Note: the PDK is modified. The flow below ran on ASAP7 with modified .lib files, in which the cells' delays, pin capacitances and power were randomly rescaled. The results are therefore not those of the original ASAP7. The other PDK files (.lef, .gds, wire RC) are unchanged.

<file path="config.mk">
export PLATFORM = asap7
export DESIGN_NAME = and_reduce_pipe
export DESIGN_NICKNAME = d
export VERILOG_FILES = /design/src/rtl/and_reduce_pkg.sv /design/src/rtl/and_reduce_stage.sv /design/src/rtl/and_reduce_pipe.sv
export SDC_FILE = /design/constraint.sdc
export NUM_CORES = 1
export LEC_CHECK = 0
export ABC_CLOCK_PERIOD_IN_PS = 520
export BUFFER_PORTS_ARGS = -buffer_cell BUFx2_ASAP7_75t_R
export CAP_MARGIN = 20
export CORE_AREA = 1 1 5.1 5.3
export CORNER = TC
export CTS_CLUSTER_DIAMETER = 15
export DETAILED_ROUTE_END_ITERATION = 7
export DIE_AREA = 0 0 6.1 6.3
export PLACE_DENSITY = 0.55
export SLEW_MARGIN = 25
export SYNTH_ARGS = -nofsm -noshare
export SYNTH_HDL_FRONTEND = slang
export SYNTH_SLANG_ARGS = --single-unit
export TC_NLDM_LIB_FILES = /design/modified/asap7sc7p5t_AO_RVT_TT_nldm_211120.lib /design/modified/asap7sc7p5t_INVBUF_RVT_TT_nldm_220122.lib /design/modified/asap7sc7p5t_OA_RVT_TT_nldm_211120.lib /design/modified/asap7sc7p5t_SIMPLE_RVT_TT_nldm_211120.lib /design/modified/asap7sc7p5t_SEQ_RVT_TT_nldm_220123.lib
</file>
<file path="constraint.sdc">
# times in ps, capacitances in fF
create_clock -name CLK -period 520 [get_ports CLK]
set_input_delay 0 -clock CLK [delete_from_list [all_inputs] [get_ports CLK]]
set_output_delay 0 -clock CLK [all_outputs]
set_load 3 [all_outputs]
</file>
<file path="src/rtl/and_reduce_pkg.sv">
// Shared types and elaboration helpers for the pipelined N-input reduction cell.
package and_reduce_pkg;

    typedef enum logic [1:0] {
        MODE_AND  = 2'b00,
        MODE_OR   = 2'b01,
        MODE_XOR  = 2'b10,
        MODE_NAND = 2'b11
    } and_reduce_mode_e;

    // Number of values remaining after `level` tree levels of ceil-division by fanin.
    function automatic int and_reduce_count(int n, int fanin, int level);
        int cur;
        cur = n;
        for (int i = 0; i < level; i++) begin
            cur = (cur + fanin - 1) / fanin;
        end
        return cur;
    endfunction

    function automatic int and_reduce_stages(int n, int fanin);
        int cur;
        int stages;
        cur    = n;
        stages = 0;
        for (int i = 0; i < 64; i++) begin
            if (cur > 1) begin
                cur    = (cur + fanin - 1) / fanin;
                stages = stages + 1;
            end
        end
        return (stages < 1) ? 1 : stages;
    endfunction

    function automatic logic and_reduce_identity(and_reduce_mode_e mode);
        return (mode == MODE_AND) || (mode == MODE_NAND);
    endfunction

    // NAND combines as AND inside the tree; the inversion happens once at the output.
    function automatic logic and_reduce_op(and_reduce_mode_e mode, logic a, logic b);
        logic r;
        case (mode)
            MODE_AND:  r = a & b;
            MODE_OR:   r = a | b;
            MODE_XOR:  r = a ^ b;
            MODE_NAND: r = a & b;
            default:   r = a & b;
        endcase
        return r;
    endfunction

endpackage

</file>
<file path="src/rtl/and_reduce_stage.sv">
// One level of the reduction tree: combine groups of FANIN values, pad partial
// groups with the mode's identity, and register data/mode/valid with local flow control.
module and_reduce_stage
    import and_reduce_pkg::*;
#(
    parameter int N_VAL = 3,
    parameter int WIDTH = 1,
    parameter int FANIN = 4
) (
    input  logic                                          clk,
    input  logic                                          rst_n,
    input  logic [N_VAL*WIDTH-1:0]                        up_data,
    input  and_reduce_mode_e                              up_mode,
    input  logic                                          up_valid,
    output logic                                          up_ready,
    output logic [((N_VAL+FANIN-1)/FANIN)*WIDTH-1:0]      dn_data,
    output and_reduce_mode_e                              dn_mode,
    output logic                                          dn_valid,
    input  logic                                          dn_ready
);

    localparam int N_OUT = (N_VAL + FANIN - 1) / FANIN;
    localparam int N_PAD = N_OUT * FANIN;

    logic                     ident;
    logic                     acc;
    logic [N_PAD*WIDTH-1:0]   padded;
    logic [N_OUT*WIDTH-1:0]   combined;

    always_comb begin
        ident    = and_reduce_identity(up_mode);
        acc      = 1'b0;
        padded   = {(N_PAD*WIDTH){ident}};
        padded[N_VAL*WIDTH-1:0] = up_data;
        combined = '0;
        for (int g = 0; g < N_OUT; g++) begin
            for (int b = 0; b < WIDTH; b++) begin
                acc = ident;
                for (int j = 0; j < FANIN; j++) begin
                    acc = and_reduce_op(up_mode, acc, padded[(g*FANIN + j)*WIDTH + b]);
                end
                combined[g*WIDTH + b] = acc;
            end
        end
    end

    // An empty register always accepts, so bubbles collapse toward the output.
    assign up_ready = !dn_valid || dn_ready;

    always_ff @(posedge clk or negedge rst_n) begin
        if (!rst_n) begin
            dn_valid <= 1'b0;
            dn_data  <= '0;
            dn_mode  <= MODE_AND;
        end else if (up_ready) begin
            dn_valid <= up_valid;
            if (up_valid) begin
                dn_data <= combined;
                dn_mode <= up_mode;
            end
        end
    end

endmodule

</file>
<file path="src/rtl/and_reduce_pipe.sv">
// Pipelined N-input bitwise reduction (AND/OR/XOR/NAND) with valid/ready on both sides.
// Define AND_REDUCE_QN_EN to add the complementary QN output.
module and_reduce_pipe
    import and_reduce_pkg::*;
#(
    parameter int N_IN  = 3,
    parameter int WIDTH = 1,
    parameter int FANIN = 4
) (
    input  logic                    CLK,
    input  logic                    RSTB,
    input  logic [N_IN*WIDTH-1:0]   IN,
    input  logic [1:0]              MODE,
    input  logic                    IVLD,
    output logic                    IRDY,
    output logic [WIDTH-1:0]        Q,
    output logic                    OVLD,
    input  logic                    ORDY
`ifdef AND_REDUCE_QN_EN
    ,
    output logic [WIDTH-1:0]        QN
`endif
);

    localparam int STAGES = and_reduce_stages(N_IN, FANIN);

    logic [STAGES:0]  link_valid;
    logic [STAGES:0]  link_ready;
    and_reduce_mode_e link_mode [STAGES+1];
    logic [WIDTH-1:0] last_data;

    assign link_valid[0]      = IVLD;
    assign link_mode[0]       = and_reduce_mode_e'(MODE);
    assign link_ready[STAGES] = ORDY;
    assign IRDY               = link_ready[0];

    for (genvar s = 0; s < STAGES; s++) begin : stage_g
        localparam int NV = and_reduce_count(N_IN, FANIN, s);
        localparam int NO = and_reduce_count(N_IN, FANIN, s + 1);

        logic [NV*WIDTH-1:0] feed;
        logic [NO*WIDTH-1:0] data;

        if (s == 0) begin : g_first
            assign feed = IN;
        end else begin : g_next
            assign feed = stage_g[s-1].data;
        end

        and_reduce_stage #(
            .N_VAL (NV),
            .WIDTH (WIDTH),
            .FANIN (FANIN)
        ) u_stage (
            .clk      (CLK),
            .rst_n    (RSTB),
            .up_data  (feed),
            .up_mode  (link_mode[s]),
            .up_valid (link_valid[s]),
            .up_ready (link_ready[s]),
            .dn_data  (data),
            .dn_mode  (link_mode[s+1]),
            .dn_valid (link_valid[s+1]),
            .dn_ready (link_ready[s+1])
        );
    end

    assign last_data = stage_g[STAGES-1].data;
    assign OVLD      = link_valid[STAGES];
    assign Q         = (link_mode[STAGES] == MODE_NAND) ? ~last_data : last_data;

`ifdef AND_REDUCE_QN_EN
    assign QN = ~Q;
`endif

endmodule

</file>
<file path="asap7_excerpts/config.mk">
# Excerpt of asap7/config.mk
# A value set with ?= is a default, which the design's own settings replace.
export DONT_USE_CELLS          = *x1p*_ASAP7* *xp*_ASAP7*
export DONT_USE_CELLS          += SDF* ICG*
export PLACE_DENSITY ?= 0.60
export MIN_ROUTING_LAYER       ?= M2
export MIN_CLK_ROUTING_LAYER   ?= M4
export MAX_ROUTING_LAYER       ?= M7
</file>
<file path="asap7_excerpts/tech.lef">
# Excerpt of asap7/lef/asap7_tech_1x_201209.lef
LAYER M2
  TYPE ROUTING ;
  DIRECTION HORIZONTAL ;
  WIDTH 0.018 ;
  PITCH 0.045 0.036 ;
END M2
LAYER M3
  TYPE ROUTING ;
  DIRECTION VERTICAL ;
  PITCH 0.036 ;
  WIDTH 0.018 ;
END M3
LAYER M4
  TYPE ROUTING ;
  DIRECTION HORIZONTAL ;
  PITCH 0.048 ;
  WIDTH 0.024 ;
END M4
LAYER M5
  TYPE ROUTING ;
  DIRECTION VERTICAL ;
  PITCH 0.048 ;
  WIDTH 0.024 ;
END M5
LAYER M6
  TYPE ROUTING ;
  DIRECTION HORIZONTAL ;
  PITCH 0.064 ;
  WIDTH 0.032 ;
END M6
LAYER M7
  TYPE ROUTING ;
  DIRECTION VERTICAL ;
  PITCH 0.064 ;
  WIDTH 0.032 ;
  TYPE ROUTING ;
  DIRECTION VERTICAL ;
END M7
# Excerpt of asap7/lef/asap7sc7p5t_28_R_1x_220121a.lef
SITE asap7sc7p5t
  CLASS CORE ;
  SIZE 0.054 BY 0.270 ;
END asap7sc7p5t
</file>
<file path="asap7_excerpts/setRC.tcl">
# Excerpt of asap7/setRC.tcl
# kohm/um and fF/um, for estimates until the routed wires are extracted.
set_layer_rc -layer M2 -resistance 4.62311E-02 -capacitance 1.84542E-01
set_layer_rc -layer M3 -resistance 3.63251E-02 -capacitance 1.53955E-01
set_layer_rc -layer M4 -resistance 2.03083E-02 -capacitance 1.89434E-01
set_layer_rc -layer M5 -resistance 1.93005E-02 -capacitance 1.71593E-01
set_layer_rc -layer M6 -resistance 1.18619E-02 -capacitance 1.76146E-01
set_layer_rc -layer M7 -resistance 1.25311E-02 -capacitance 1.47030E-01
set_wire_rc -signal -resistance 3.23151E-02 -capacitance 1.73323E-01
set_wire_rc -clock -resistance 5.13971E-02 -capacitance 1.44549E-01
</file>
<file path="asap7_excerpts/modified/cells.lib">
/* modified .lib (not the original values) */
/* Excerpt of the modified library that the flow read. It holds, for a selection of cell families,
   the type with the most instances after synthesis (run 1). Some cells of the worst setup path
   after synthesis (run 1) are included. Delay tables are given for some arcs of that path, cut to
   the rows and columns near its slews and loads. Of an arc's conditions, only those that set its
   delay on the path are kept. The other tables are samples, cut to their first index points. All
   files have the units and conditions of the first. Other cells, attributes and tables are omitted.
   */
/* /design/modified/asap7sc7p5t_AO_RVT_TT_nldm_211120.lib (modified) */
library (asap7sc7p5t_AO_RVT_TT_nldm_211120) {
  delay_model : table_lookup;
  capacitive_load_unit (1,ff);
  leakage_power_unit : "1pW";
  time_unit : "1ps";
  voltage_unit : "1V";
  nom_voltage : 0.7;
  lu_table_template (delay_template_7x7_x1) {
    variable_1 : input_net_transition;
    variable_2 : total_output_net_capacitance;
  }
  power_lut_template (power_template_7x7_x1) {
    variable_1 : input_transition_time;
    variable_2 : total_output_net_capacitance;
  }
  cell (AO211x2_ASAP7_75t_R) {
    area : 0.23328;
    pin (Y) {
      direction : output;
      function : "(A1 * A2) + (B) + (C)";
      timing () {
        related_pin : "C";
        timing_sense : positive_unate;
        timing_type : combinational;
        when : "(A1 * !A2 * !B)";
        cell_fall (delay_template_7x7_x1) {
          index_1 ("10, 20");
          index_2 ("1.44, 2.88");
          values ( \
            "23.425, 26.8199", \
            "26.3046, 29.6915" \
          );
        }
      }
    }
    pin (A1) {
      direction : input;
      capacitance : 1.05844;
      rise_capacitance : 1.04098;
      fall_capacitance : 1.05844;
    }
    pin (A2) {
      direction : input;
      capacitance : 0.997296;
      rise_capacitance : 0.988408;
      fall_capacitance : 0.997296;
    }
    pin (B) {
      direction : input;
      capacitance : 0.959557;
      rise_capacitance : 0.94353;
      fall_capacitance : 0.959557;
    }
    pin (C) {
      direction : input;
      capacitance : 1.00605;
      rise_capacitance : 1.00605;
      fall_capacitance : 1.00391;
    }
  }
  cell (AO21x1_ASAP7_75t_R) {
    area : 0.08748;
    leakage_power () {
      value : 131.04;
    }
    pin (Y) {
      direction : output;
      function : "(A1 * A2) + (B)";
      internal_power () {
        related_pin : "B";
        when : "(!A1 * !A2)";
        rise_power (power_template_7x7_x1) {
          index_1 ("5, 10");
          index_2 ("0.72, 1.44");
          values ( \
            "0.127351, 0.132459", \
            "0.122109, 0.126929" \
          );
        }
      }
    }
    pin (A1) {
      direction : input;
      capacitance : 0.650549;
      rise_capacitance : 0.650549;
      fall_capacitance : 0.64055;
    }
    pin (A2) {
      direction : input;
      capacitance : 0.666923;
      rise_capacitance : 0.666923;
      fall_capacitance : 0.666444;
    }
    pin (B) {
      direction : input;
      capacitance : 0.667762;
      rise_capacitance : 0.660477;
      fall_capacitance : 0.667762;
    }
  }
  cell (AO32x1_ASAP7_75t_R) {
    area : 0.11664;
    pin (Y) {
      direction : output;
      function : "(A1 * A2 * A3) + (B1 * B2)";
      timing () {
        related_pin : "A3";
        timing_sense : positive_unate;
        timing_type : combinational;
        when : "(A1 * A2 * B1 * !B2)";
        cell_fall (delay_template_7x7_x1) {
          index_1 ("5, 10, 20");
          index_2 ("0.72, 1.44");
          values ( \
            "29.2506, 32.6324", \
            "30.6291, 33.9987", \
            "33.2418, 36.6198" \
          );
        }
      }
    }
    pin (A1) {
      direction : input;
      capacitance : 0.587807;
      rise_capacitance : 0.583258;
      fall_capacitance : 0.587807;
    }
    pin (A2) {
      direction : input;
      capacitance : 0.48774;
      rise_capacitance : 0.48774;
      fall_capacitance : 0.483423;
    }
    pin (A3) {
      direction : input;
      capacitance : 0.544433;
      rise_capacitance : 0.544433;
      fall_capacitance : 0.53943;
    }
    pin (B1) {
      direction : input;
      capacitance : 0.51837;
      rise_capacitance : 0.51837;
      fall_capacitance : 0.518353;
    }
    pin (B2) {
      direction : input;
      capacitance : 0.469326;
      rise_capacitance : 0.469326;
      fall_capacitance : 0.462705;
    }
  }
}
/* /design/modified/asap7sc7p5t_INVBUF_RVT_TT_nldm_220122.lib (modified) */
library (asap7sc7p5t_INVBUF_RVT_TT_nldm_211120) {
  lu_table_template (delay_template_7x7_x1) {
    variable_1 : input_net_transition;
    variable_2 : total_output_net_capacitance;
  }
  power_lut_template (power_template_7x7_x1) {
    variable_1 : input_transition_time;
    variable_2 : total_output_net_capacitance;
  }
  cell (INVx1_ASAP7_75t_R) {
    area : 0.04374;
    leakage_power () {
      value : 40.4155;
    }
    pin (Y) {
      direction : output;
      function : "!A";
      timing () {
        related_pin : "A";
        timing_sense : negative_unate;
        timing_type : combinational;
        cell_rise (delay_template_7x7_x1) {
          index_1 ("5, 10, 20");
          index_2 ("0.72, 1.44, 2.88");
          values ( \
            "8.49579, 12.1047, 19.1579", \
            "10.7002, 14.2876, 21.2949", \
            "14.2596, 18.7804, 26.0325" \
          );
        }
      }
      internal_power () {
        related_pin : "A";
        rise_power (power_template_7x7_x1) {
          index_1 ("5, 10");
          index_2 ("0.72, 1.44");
          values ( \
            "0.187227, 0.192126", \
            "0.179005, 0.183627" \
          );
        }
      }
    }
    pin (A) {
      direction : input;
      capacitance : 0.626127;
      rise_capacitance : 0.626127;
      fall_capacitance : 0.625843;
    }
  }
}
/* /design/modified/asap7sc7p5t_OA_RVT_TT_nldm_211120.lib (modified) */
library (asap7sc7p5t_OA_RVT_TT_nldm_211120) {
  lu_table_template (delay_template_7x7_x1) {
    variable_1 : input_net_transition;
    variable_2 : total_output_net_capacitance;
  }
  cell (OA211x2_ASAP7_75t_R) {
    area : 0.11664;
    pin (Y) {
      direction : output;
      function : "(A1 * B * C) + (A2 * B * C)";
      timing () {
        related_pin : "C";
        timing_sense : positive_unate;
        timing_type : combinational;
        when : "(A1 * A2 * B)";
        cell_fall (delay_template_7x7_x1) {
          index_1 ("10, 20, 40, 80");
          index_2 ("1.44, 2.88");
          values ( \
            "34.0102, 37.5992", \
            "37.0515, 40.6367", \
            "43.8011, 47.381", \
            "56.4003, 60.0385" \
          );
        }
      }
    }
    pin (A1) {
      direction : input;
      capacitance : 0.605234;
      rise_capacitance : 0.599073;
      fall_capacitance : 0.605234;
    }
    pin (A2) {
      direction : input;
      capacitance : 0.640966;
      rise_capacitance : 0.640647;
      fall_capacitance : 0.640966;
    }
    pin (B) {
      direction : input;
      capacitance : 0.488327;
      rise_capacitance : 0.488327;
      fall_capacitance : 0.480561;
    }
    pin (C) {
      direction : input;
      capacitance : 0.501523;
      rise_capacitance : 0.501523;
      fall_capacitance : 0.490861;
    }
  }
  cell (OA21x2_ASAP7_75t_R) {
    area : 0.10206;
    pin (Y) {
      direction : output;
      function : "(A1 * B) + (A2 * B)";
      timing () {
        related_pin : "A1";
        timing_sense : positive_unate;
        timing_type : combinational;
        cell_fall (delay_template_7x7_x1) {
          index_1 ("20, 40, 80");
          index_2 ("5.76, 11.52");
          values ( \
            "32.4378, 41.3051", \
            "36.5416, 45.3978", \
            "42.9475, 51.9695" \
          );
        }
      }
    }
    pin (A1) {
      direction : input;
      capacitance : 0.687808;
      rise_capacitance : 0.67846;
      fall_capacitance : 0.687808;
    }
    pin (A2) {
      direction : input;
      capacitance : 0.725265;
      rise_capacitance : 0.724066;
      fall_capacitance : 0.725265;
    }
    pin (B) {
      direction : input;
      capacitance : 0.710091;
      rise_capacitance : 0.710091;
      fall_capacitance : 0.700738;
    }
  }
  cell (OA31x2_ASAP7_75t_R) {
    area : 0.2187;
    leakage_power () {
      value : 250.37;
    }
    pin (Y) {
      direction : output;
      function : "(A1 * B1) + (A2 * B1) + (A3 * B1)";
    }
    pin (A1) {
      direction : input;
      capacitance : 1.09338;
      rise_capacitance : 1.0733;
      fall_capacitance : 1.09338;
    }
    pin (A2) {
      direction : input;
      capacitance : 1.09903;
      rise_capacitance : 1.08097;
      fall_capacitance : 1.09903;
    }
    pin (A3) {
      direction : input;
      capacitance : 1.31891;
      rise_capacitance : 1.31891;
      fall_capacitance : 1.31709;
    }
    pin (B1) {
      direction : input;
      capacitance : 0.622232;
      rise_capacitance : 0.622232;
      fall_capacitance : 0.612621;
    }
  }
}
/* /design/modified/asap7sc7p5t_SIMPLE_RVT_TT_nldm_211120.lib (modified) */
library (asap7sc7p5t_SIMPLE_RVT_TT_nldm_211120) {
  lu_table_template (delay_template_7x7_x1) {
    variable_1 : input_net_transition;
    variable_2 : total_output_net_capacitance;
  }
  cell (AND4x2_ASAP7_75t_R) {
    area : 0.11664;
    leakage_power () {
      value : 130.08;
    }
    pin (Y) {
      direction : output;
      function : "(A * B * C * D)";
      timing () {
        related_pin : "A";
        timing_sense : positive_unate;
        timing_type : combinational;
        cell_rise (delay_template_7x7_x1) {
          index_1 ("5, 10");
          index_2 ("1.44, 2.88, 5.76");
          values ( \
            "26.8804, 30.733, 37.0469", \
            "27.7044, 31.6067, 37.8981" \
          );
        }
      }
    }
    pin (A) {
      direction : input;
      capacitance : 0.64163;
      rise_capacitance : 0.640585;
      fall_capacitance : 0.64163;
    }
    pin (B) {
      direction : input;
      capacitance : 0.595247;
      rise_capacitance : 0.595247;
      fall_capacitance : 0.58344;
    }
    pin (C) {
      direction : input;
      capacitance : 0.592578;
      rise_capacitance : 0.592578;
      fall_capacitance : 0.579349;
    }
    pin (D) {
      direction : input;
      capacitance : 0.611081;
      rise_capacitance : 0.611081;
      fall_capacitance : 0.597378;
    }
  }
  cell (NAND2x1_ASAP7_75t_R) {
    area : 0.08748;
    leakage_power () {
      value : 103.096;
    }
    pin (Y) {
      direction : output;
      function : "(!A) + (!B)";
      timing () {
        related_pin : "A";
        timing_sense : negative_unate;
        timing_type : combinational;
        cell_rise (delay_template_7x7_x1) {
          index_1 ("5, 10, 20");
          index_2 ("0.72, 1.44");
          values ( \
            "7.36774, 9.47232", \
            "8.58567, 10.7593", \
            "11.183, 13.3157" \
          );
        }
      }
    }
    pin (A) {
      direction : input;
      capacitance : 1.19812;
      rise_capacitance : 1.19812;
      fall_capacitance : 1.1543;
    }
    pin (B) {
      direction : input;
      capacitance : 1.1983;
      rise_capacitance : 1.1965;
      fall_capacitance : 1.1983;
    }
  }
  cell (NOR2x1_ASAP7_75t_R) {
    area : 0.08748;
    leakage_power () {
      value : 120.632;
    }
    pin (Y) {
      direction : output;
      function : "(!A * !B)";
      timing () {
        related_pin : "A";
        timing_sense : negative_unate;
        timing_type : combinational;
        cell_rise (delay_template_7x7_x1) {
          index_1 ("5, 10, 20");
          index_2 ("0.72, 1.44, 2.88");
          values ( \
            "9.68598, 12.614, 18.3823", \
            "11.2552, 14.2064, 20.0046", \
            "13.7466, 17.0305, 22.8599" \
          );
        }
      }
    }
    pin (A) {
      direction : input;
      capacitance : 1.29175;
      rise_capacitance : 1.24323;
      fall_capacitance : 1.29175;
    }
    pin (B) {
      direction : input;
      capacitance : 1.31216;
      rise_capacitance : 1.31216;
      fall_capacitance : 1.30898;
    }
  }
  cell (OR2x4_ASAP7_75t_R) {
    area : 0.11664;
    leakage_power () {
      value : 336.166;
    }
    pin (Y) {
      direction : output;
      function : "(A) + (B)";
      timing () {
        related_pin : "A";
        timing_sense : positive_unate;
        timing_type : combinational;
        cell_rise (delay_template_7x7_x1) {
          index_1 ("5, 10, 20");
          index_2 ("2.88, 5.76");
          values ( \
            "17.328, 19.9923", \
            "18.5019, 21.1822", \
            "20.9603, 23.6239" \
          );
        }
      }
    }
    pin (A) {
      direction : input;
      capacitance : 0.74297;
      rise_capacitance : 0.725023;
      fall_capacitance : 0.74297;
    }
    pin (B) {
      direction : input;
      capacitance : 0.764331;
      rise_capacitance : 0.764331;
      fall_capacitance : 0.764013;
    }
  }
  cell (TIEHIx1_ASAP7_75t_R) {
    area : 0.04374;
    leakage_power () {
      value : 0.89437;
    }
    pin (H) {
      direction : output;
      function : "1";
    }
  }
  cell (XNOR2x2_ASAP7_75t_R) {
    area : 0.16038;
    leakage_power () {
      value : 210.518;
    }
    pin (Y) {
      direction : output;
      function : "(A * B) + (!A * !B)";
      timing () {
        related_pin : "A";
        timing_sense : positive_unate;
        timing_type : combinational;
        when : "B";
        cell_rise (delay_template_7x7_x1) {
          index_1 ("5, 10, 20");
          index_2 ("1.44, 2.88, 5.76");
          values ( \
            "16.0878, 18.8028, 23.4654", \
            "16.936, 19.6507, 24.3142", \
            "18.5876, 21.2933, 25.9394" \
          );
        }
      }
    }
    pin (A) {
      direction : input;
      capacitance : 1.13801;
      rise_capacitance : 1.13302;
      fall_capacitance : 1.13801;
    }
    pin (B) {
      direction : input;
      capacitance : 1.10021;
      rise_capacitance : 1.10021;
      fall_capacitance : 0.977851;
    }
  }
}
/* /design/modified/asap7sc7p5t_SEQ_RVT_TT_nldm_220123.lib (modified) */
library (asap7sc7p5t_SEQ_RVT_TT_nldm_220123) {
  lu_table_template (delay_template_7x7) {
    variable_1 : input_net_transition;
    variable_2 : total_output_net_capacitance;
  }
  power_lut_template (passive_power_template_7x1) {
    variable_1 : input_transition_time;
  }
  cell (DFFASRHQNx1_ASAP7_75t_R) {
    area : 0.37908;
    leakage_power () {
      value : 225.073;
    }
    pin (QN) {
      direction : output;
      function : "IQN";
      timing () {
        related_pin : "CLK";
        timing_sense : non_unate;
        timing_type : rising_edge;
        cell_fall (delay_template_7x7) {
          index_1 ("5, 10");
          index_2 ("0.72, 1.44, 2.88");
          values ( \
            "60.1637, 66.8529, 77.2985", \
            "62.132, 68.8366, 79.2872" \
          );
        }
      }
    }
    pin (CLK) {
      direction : input;
      capacitance : 0.629543;
      rise_capacitance : 0.629543;
      fall_capacitance : 0.627091;
      internal_power () {
        when : "(!D * !RESETN * !SETN * !QN)";
        rise_power (passive_power_template_7x1) {
          index_1 ("5, 10");
          values ( \
            "0.288375, 0.285237" \
          );
        }
      }
    }
    pin (D) {
      direction : input;
      capacitance : 0.763883;
      rise_capacitance : 0.763883;
      fall_capacitance : 0.759907;
    }
    pin (RESETN) {
      direction : input;
      capacitance : 1.00611;
      rise_capacitance : 1.00611;
      fall_capacitance : 1.00276;
    }
    pin (SETN) {
      direction : input;
      capacitance : 1.46805;
      rise_capacitance : 1.46505;
      fall_capacitance : 1.46805;
    }
    ff (IQN,IQNN) {
      clear : "!SETN";
      clocked_on : "CLK";
      next_state : "!D";
      preset : "!RESETN";
    }
  }
}
</file>
(results with the modified .lib)
After elaboration in Yosys (flattened, before gate mapping)

Index checks and enable logic that the tools add are counted.

Output and inout bits: 3
Logic and storage cells: 31
Bits of input ports: 9
Flip-flop bits (word level): 4

Reductions and logical operators: 6
Equality and inequality tests: 4
Bitwise logic cells: 13
Mux-type cells: 5

Operators with widths:

| cell                                                 | number |
|---|---|
| case mux 1 bit (3 select lines)                      | 4 |
| equality test 2 bit (second input constant)          | 3 |
| bitwise AND 1 bit                                    | 4 |
| OR 1 bit                                             | 4 |
| bitwise XOR 1 bit                                    | 4 |
| equality test 2 x 1 -> 1 bit (second input constant) | 1 |
| logical NOT 2 bit                                    | 1 |
| logical OR 1 bit                                     | 2 |
| AND reduction 2 bit                                  | 1 |
| OR reduction 2 bit                                   | 1 |
| logical NOT 1 bit                                    | 1 |
| 2-to-1 mux 1 bit                                     | 1 |
| inverter 1 bit                                       | 1 |

Logic depth before layout (Yosys ltp)

Gate-level depths: netlist (run 1).

Depth after elaboration: 10
Gate-level depth with buffers: 4
Mapped depth without buffers: 4

Cells and area by module

Synthesis (run 1) repeated with hierarchy kept, for this count alone.

Cells, all modules: 35
Area, all modules: 4.389 um^2

Modules (own cells, without submodules):

| module           | sequential area each (um^2) | times used | area an instance (um^2) | cells an instance |
|---|---|---|---|---|
| and_reduce_stage | 1.516                       | 1          | 4.126                   | 33 |
| and_reduce_pipe  | 0.000                       | 1          | 0.262                   | 2 |

Least setup slack after synthesis (run 1)

No wires, ideal clock.

Path kind: register to register
Start point: reg stage_g[0].u_stage.dn_valid
End point: reg stage_g[0].u_stage.dn_data
Data required time: 510.5 ps
Setup time: 9.5 ps
Arrival time: 197.2 ps
Path buffers: 0
Slack: 313.2 ps
Stages on the path, launching flop included: 5
Clock period less this slack: 206.8 ps
Cell sequence: DFFASRHQNx1 > OA21x2 > OA211x2 > AO32x1 > AO211x2

Cells in the longest elaborated chain, start to end: 3

RTL lines:

| what                                 | line                   | source |
|---|---|---|
| from (decl)                          | and_reduce_stage.sv:18 | `output logic dn_valid,` |
| from (signal assigned)               | and_reduce_stage.sv:56 | `dn_valid <= up_valid;` |
| logical NOT 1 bit                    | and_reduce_stage.sv:48 | `assign up_ready = !dn_valid \|\| dn_ready;` |
| logical OR 1 bit                     | and_reduce_stage.sv:48 |  |
| AND reduction 2 bit (no source line) | n/a                    |  |
| to (signal assigned)                 | and_reduce_stage.sv:58 | `dn_data <= combined;` |
| to (decl)                            | and_reduce_stage.sv:16 | `output logic [((N_VAL+FANIN-1)/FANIN)*WIDTH-1:0] dn_data,` |

No other way between the ends.
A chain may end at the register's enable or synchronous reset.

Worst setup path after layout (run 1)

Same ends and word-level chain as after synthesis.

Cells and area after synthesis (run 1), for the excerpt's cell types

Cells by type:

| library cell    | number | total area (um^2) |
|---|---|---|
| INVx1           | 6      | 0.262 |
| DFFASRHQNx1     | 4      | 1.516 |
| AO21x1          | 3      | 0.262 |
| NAND2x1         | 3      | 0.262 |
| NOR2x1          | 3      | 0.262 |
| AO211x2         | 1      | 0.233 |
| OA31x2          | 1      | 0.219 |
| XNOR2x2         | 1      | 0.160 |
| AND4x2          | 1      | 0.117 |
| AO32x1          | 1      | 0.117 |
| OA211x2         | 1      | 0.117 |
| OR2x4           | 1      | 0.117 |
| OA21x2          | 1      | 0.102 |
| TIEHIx1         | 1      | 0.044 |
| other types (3) | 3      | 0.335 |
| all cells       | 31     | 4.126 |

Cell delays on the worst setup path before layout (run 1)

No wires, ideal clock.

Path kind: register to register
Launch clock arrival: 0.0 ps

Arc by arc:

| library cell | timing arc | edge in and out | input slew (ps) | fanout | load capacitance (fF) | cell delay (ps) |
|---|---|---|---|---|---|---|
| DFFASRHQNx1  | CLK -> QN  | rise -> fall    | 0.0             | 3      | 2.06                  | 69.3 |
| OA21x2       | A1 -> Y    | fall -> fall    | 37.0            | 8      | 6.24                  | 36.7 |
| OA211x2      | C -> Y     | fall -> fall    | 24.1            | 1      | 0.54                  | 36.2 |
| AO32x1       | A3 -> Y    | fall -> fall    | 11.0            | 1      | 1.00                  | 32.2 |
| AO211x2      | C -> Y     | fall -> fall    | 13.5            | 1      | 0.76                  | 22.8 |

Arrival time: 197.2 ps
Data required time: 510.5 ps
Slack: 313.2 ps

(results with the modified .lib)
==> results of run 1 <==
==> cells by family (layout without fill, tap and decap cells) <==
group                  Yosys count  in the layout
buffers and inverters            6             27
XOR/XNOR                         2              2
other                            1              4
AO/OA/AOI/OAI                    8              8
flip-flops                       4              4
AND/OR/NAND/NOR                 10             10
==> area by class of cell <==
type / instances / area share [%]
Multi-Input combinational cell: 20 / 34.57
Sequential cell: 4 / 22.76
Timing Repair Buffer: 18 / 19.69
Tap cell: 30 / 13.13
Inverter: 6 / 3.939
Clock buffer: 3 / 3.282
Tie cell: 4 / 2.626
==> what timing repair did <==
item	CTS	global route
endpoints found under the hold margin	7	0
hold buffers	7	0
gates resized for setup	0	0
setup buffers	0	0
==> sequential cells by signal, indices dropped and copies added, names as in the netlist <==
register	count
stage_g.u_stage.dn_valid	1
stage_g.u_stage.dn_mode	2
stage_g.u_stage.dn_data	1
==> synth_stat cells, drive strengths merged <==
cell	count	area (µm²)
AND3	1	0.08748
AND4	1	0.1166
AO21	3	0.2624
AO211	1	0.2333
AO32	1	0.1166
DFFASRHQN	4	1.516
INV	6	0.2624
NAND2	3	0.2624
NOR2	3	0.2624
OA21	1	0.1021
OA211	1	0.1166
OA31	1	0.2187
OR2	2	0.2041
TIEHI	1	0.04374
XNOR2	1	0.1604
XOR2	1	0.1604
==> final timing paths <==
path,end,slack [ps],depth (start not counted),start
min in group asynchronous,stage_g[0].u_stage.dn_mode[0]$_DFFE_PN0P_,2,4,RSTB
worst min-delay path,stage_g[0].u_stage.dn_valid$_DFFE_PN0P_,2,4,ORDY
worst max-delay path,stage_g[0].u_stage.dn_data$_DFFE_PN0P_,304,4,stage_g[0].u_stage.dn_valid$_DFFE_PN0P_
max in group asynchronous,stage_g[0].u_stage.dn_mode[1]$_DFFE_PN0P_,500,4,RSTB
worst max register to register,stage_g[0].u_stage.dn_data$_DFFE_PN0P_,304,4,stage_g[0].u_stage.dn_valid$_DFFE_PN0P_
worst min register to register,stage_g[0].u_stage.dn_mode[0]$_DFFE_PN0P_,95,2,stage_g[0].u_stage.dn_mode[0]$_DFFE_PN0P_
==> worst max-delay path: stages (launching register included) <==
cell,delay (ps)
DFFASRHQNx1,76
OA21x2,38
OA211x2,37
AO32x1,33
AO211x2,23
==> per-stage QoR <==
step | utilization [%] | instance area, µm² | std cells | hold slack (ps) | setup WS, ps
after floorplan | - | 4.257 | 34 | -24.34 | 313.2
after global placement | 36.18 | 5.934 | 75 | -7.188 | 306.6
after detailed placement | 36.18 | 5.934 | 75 | -7.102 | 305.0
after CTS | 40.62 | 6.663 | 85 | 1.685 | 302.9
after global routing | 40.62 | 6.663 | 85 | 1.850 | 297.6
final | 40.62 | 6.663 | 85 | 2.161 | 304.2
==> per-layer routing <==
metal	share of wire, %	vias to the layer above	GRT usage [%]
M4	12	7	1.720
M3	46	18	4.882
M7	0	-	0
M5	6.6	0	2.503
M2	33	174	5.453
M1	-	146	-
M6	0	0	0
==> where the power goes <==
| group | total, mW | leakage, nW | switching (mW) | internal, mW |
|---|---|---|---|---|
| sequential | 0.0111 | 0.549 | 0.00130 | 0.00982 |
| combinational | 0.0145 | 3.37 | 0.00583 | 0.00867 |
| clock | 0.0114 | 0.209 | 0.00422 | 0.00720 |
| total | 0.0370 | 4.13 | 0.0114 | 0.0257 |
==> results_dict.tcl, run 1 <==
set metrics [dict create \
    synth_area_per_cell_um2 0.1331 \
    clock-skew-final_ps 1.466 \
    rsz0062_at_grt "false" \
    layout_common_cells "21 x BUFx2, 6 x INVx1, 4 x DFFASRHQNx1, 4 x TIEHIx1" \
    synthDistinctLibCells 17 \
    routabilityCongestion 0.4573 \
    synth-xor-area-share_pct 7.774 \
    fillCellCount 85 \
    num_rows 15 \
    setup_viol 0 \
    status "completed" \
    fin_nets 66 \
    synthToLayoutAreaGrowth_pct 61.49 \
    drt_pass1_iterations 1 \
    hold_viol_final 0 \
    drv_cap 0 \
    drive_above_1_share_pct 54.55 \
    grt_pass1_vias 365 \
    cts_tree "built" \
    layout.cells.most_common "BUFx2" \
    syn_inst 31 \
    wl_m4_um 9 \
    drcViolationCount 0 \
    slew_headroom_pct 84.73 \
    drtAntennaViolNets 0 \
    cts_root_buffer "BUFx2" \
    worst_setup_path_end_kind "flip-flop" \
    mappedNetlistArea_um2 4.126 \
    drt_iter0_drc 0 \
    finalCritPeriodShare_pct 41.50 \
    grt_overflow 0 \
    yosysWarnings 1 \
    cts.sinks 4 \
    synth_comb_area_leader "compound AO/OA/AOI/OAI gates" \
    ff_latch_area_um2 1.516 \
    irDropWorstVdd_v 0.001272 \
    clk_pin_slew_ps 11 \
    cts_buffer_depth 2 \
    die_height_um 6.300 \
    cts_made_buffers 3 \
    crit_required_ps 549 \
    p_leak_nw 4.126 \
    synth_compound_area_share_pct 25.44 \
    clk_latency_ps 36 \
    cp-start-kind "flip-flop" \
    max_freq_mhz 4634 \
    die_w_um 6.100 \
    postRouteWirelength_um 76 \
    grt_start_max_net_pins 9 \
    wl_m3_um 35 \
    via_per_inst 4.059 \
    hold_class "in -> reg" \
    critPathArrivalTime_ps 245 \
    dpl.hpwl_um 66 \
    yosysSeqAreaShare_pct 36.75 \
    core_area_um2 16.40 \
    critical_path_class "reg -> reg" \
    num_vias 345 \
    tightest_slew_ps 48.85 \
    grt_usage_pct 2.907 \
    p_total_mw 0.03705 \
    multi_input_area_um2 2.304 \
    fin_tns_setup_ps 0 \
    cts.htree.levels 1 \
    wirelength_m2_um 25 \
    grt_pass1_wl_um 133 \
    start_util_pct 25.16 \
    yosys.area_share.simple_pct 22.61 \
    synthAdderAreaFrac_pct 0 \
    dieArea_um2 38.43 \
    io_buffer_count 11 \
    slew_viol_final 0 \
    path_max_fanout 8 \
    p_per_area_nw_per_um2 5560 \
    io_pins 12 \
    ys_ff_latch 4 \
    min_period_ps 215.8 \
    diodes 0 \
    wire_per_inst_um 0.8941 \
]
Note: power is estimated with default switching activity, not from simulation.
==> run 2: changes to the inputs <==
ABC_CLOCK_PERIOD_IN_PS = 200   (was 520)
clock period = 200 ps   (was 520 ps; I/O delays follow)
(results with the modified .lib)
==> run 2 against run 1 <==
  * Sequential share of layout area down 0.58 points
  * Wire length fell by 7.9%
  * Flip-flop and latch count did not move
  * Sequential power increased to 2.6 times the previous value
  * Global-route usage fell by 0.25 points
  * Via count is 0.58% higher
  * Critical path type unchanged
  * Largest cell class unchanged
  * Largest power group unchanged
  * Highest routed layer unchanged
==> results_dict.tcl, run 2 (synthesis gave the netlist of run 1 again) <==
set metrics [dict create \
    status "completed" \
    diodes 0 \
    slew_headroom_pct 85.97 \
    grt_overflow 0 \
    largest_register_ffs 2 \
    cts_made_buffers 3 \
    cp_num_buf_inv 0 \
    num_vias 347 \
    critical_path_class "reg -> reg" \
    grt_start_max_net_pins 6 \
    synthToLayoutAreaGrowth_pct 65.73 \
    clk_latency_ps 36 \
    setup_viol 0 \
    die_height_um 6.300 \
    cts_buffer_depth 2 \
    worst_setup_path_end_kind "flip-flop" \
    io_buffer_count 11 \
    p_leak_nw 4.358 \
    hold_viol_final 0 \
    drtAntennaViolNets 0 \
    clk_pin_slew_ps 11 \
    tightest_slew_ps 44.91 \
    r2r_slack_ps 4 \
    rsz0062_at_grt "true" \
    p_per_area_nw_per_um2 14220 \
    hold_ws_ps 1.383 \
    drcViolationCount 0 \
    num_rows 15 \
    top_register "stage_g.u_stage.dn_mode" \
    grt_usage_pct 2.656 \
    core_area_um2 16.40 \
    layout_common_cells "21 x BUFx2, 6 x INVx1, 4 x DFFASRHQNx1, 4 x TIEHIx1" \
    via_per_inst 3.989 \
    max_freq_mhz 5092 \
    layout.cells.most_common "BUFx2" \
    wire_per_inst_um 0.8046 \
    cpLargestDelayFamily "compound AO/OA/AOI/OAI gates" \
    fin_nets 68 \
    pre_cts_ws_ps -3.317 \
    slew_viol_final 0 \
    cts.htree.levels 1 \
    dpl.hpwl_um 56.40 \
    drive_above_1_share_pct 56.14 \
    finalCritPeriodShare_pct 98.20 \
    grt_pass1_wl_um 124 \
    post-route-util_pct 41.69 \
    critPathArrivalTime_ps 225 \
    top_regs "stage_g.u_stage.dn_mode (2), stage_g.u_stage.dn_data (1), stage_g.u_stage.dn_valid (1)" \
    cp-start-kind "flip-flop" \
    crit_slowest_cell "DFFASRHQNx1" \
    reg2reg_to "stage_g[0].u_stage.dn_data$_DFFE_PN0P_" \
    reg2reg_from "stage_g[0].u_stage.dn_valid$_DFFE_PN0P_" \
    die_w_um 6.100 \
    postRouteWirelength_um 70 \
    path_max_fanout 5 \
    dieArea_um2 38.43 \
    min_period_ps 196.4 \
    p_total_mw 0.09723 \
    routabilityCongestion 0.4573 \
    fillCellCount 96 \
    grt_pass1_vias 358 \
    cpPeakStageDelay_ps 72 \
    io_pins 12 \
    hold_class "in -> async" \
    cts.sinks 4 \
    drt_pass1_iterations 1 \
    start_util_pct 25.16 \
    drt_iter0_drc 0 \
    crit_required_ps 229 \
    cts_tree "built" \
    worst_r2r_path_depth 4 \
    cts_root_buffer "BUFx2" \
    drv_cap 0 \
    clock-skew-final_ps 1.283 \
    irDropWorstVdd_v 0.003757 \
    fin_ws_ps 3.596 \
    worstPathCellList "OA21x2, OA211x2, AO32x1, AO211x2" \
]
## run 2: cell count changes in the layout (fill, tap and decap cells not counted)
cell   previous run  this run
BUFx3             0         2
## run 2: what timing repair did
item	CTS	global route
pin swaps	0	1
setup buffers	1	0
hold endpoints to repair	7	0
gates resized for setup	0	0
setup endpoints to repair	1	1
hold buffers	7	0
## run 2: where the power goes
part           internal, mW  switching [mW]
Combinational        0.0237          0.0152
Sequential           0.0255         0.00310
Clock                0.0187          0.0110
Total                0.0680          0.0292
## run 2: worst max-delay path by stage
stage / slack, ps / cells after the start / endpoint / start
after floorplan: -4 / 4 / stage_g[0].u_stage.dn_data$_DFFE_PN0P_ / stage_g[0].u_stage.dn_valid$_DFFE_PN0P_
after global placement: -1 / 4 / stage_g[0].u_stage.dn_data$_DFFE_PN0P_ / stage_g[0].u_stage.dn_valid$_DFFE_PN0P_
after detailed placement: -3 / 4 / stage_g[0].u_stage.dn_data$_DFFE_PN0P_ / stage_g[0].u_stage.dn_valid$_DFFE_PN0P_
after CTS: 0.8 / 4 / stage_g[0].u_stage.dn_data$_DFFE_PN0P_ / stage_g[0].u_stage.dn_valid$_DFFE_PN0P_
after global routing: -2 / 4 / stage_g[0].u_stage.dn_data$_DFFE_PN0P_ / stage_g[0].u_stage.dn_valid$_DFFE_PN0P_
final: 4 / 4 / stage_g[0].u_stage.dn_data$_DFFE_PN0P_ / stage_g[0].u_stage.dn_valid$_DFFE_PN0P_
## run 2: metal layers
layer	up-vias	wire length, µm	global-route usage [%]
M1	150	-	-
M2	176	28	4.830
M3	14	30	4.638
M4	7	6	1.261
M5	0	5	2.503
M6	0	0	0
M7	-	0	0
## run 2: metrics by stage
step                      instances  setup TNS (ps)  area (µm²)
after floorplan                  34          -3.846       4.257
after global placement           76          -1.415       6.022
after detailed placement         76          -3.317       6.022
after CTS                        87               0       6.838
after global routing             87          -1.638       6.838
final                            87               0       6.838
## run 2: worst register-to-register path, delay by kind of cell (launching register included)
family / cells / stage delay [ps]
flops: 1 / 72
compound gates: 4 / 117
## run 2: final cells by class
class,count,area [µm²],share of cell area (%)
sequential,4,1.516,22.17
clock buffer,3,0.2187,3.198
timing repair buffer,20,1.487,21.75
inverter,6,0.2624,3.838
tie,4,0.1750,2.559
tap,30,0.8748,12.79
multi-input combinational,20,2.304,33.69
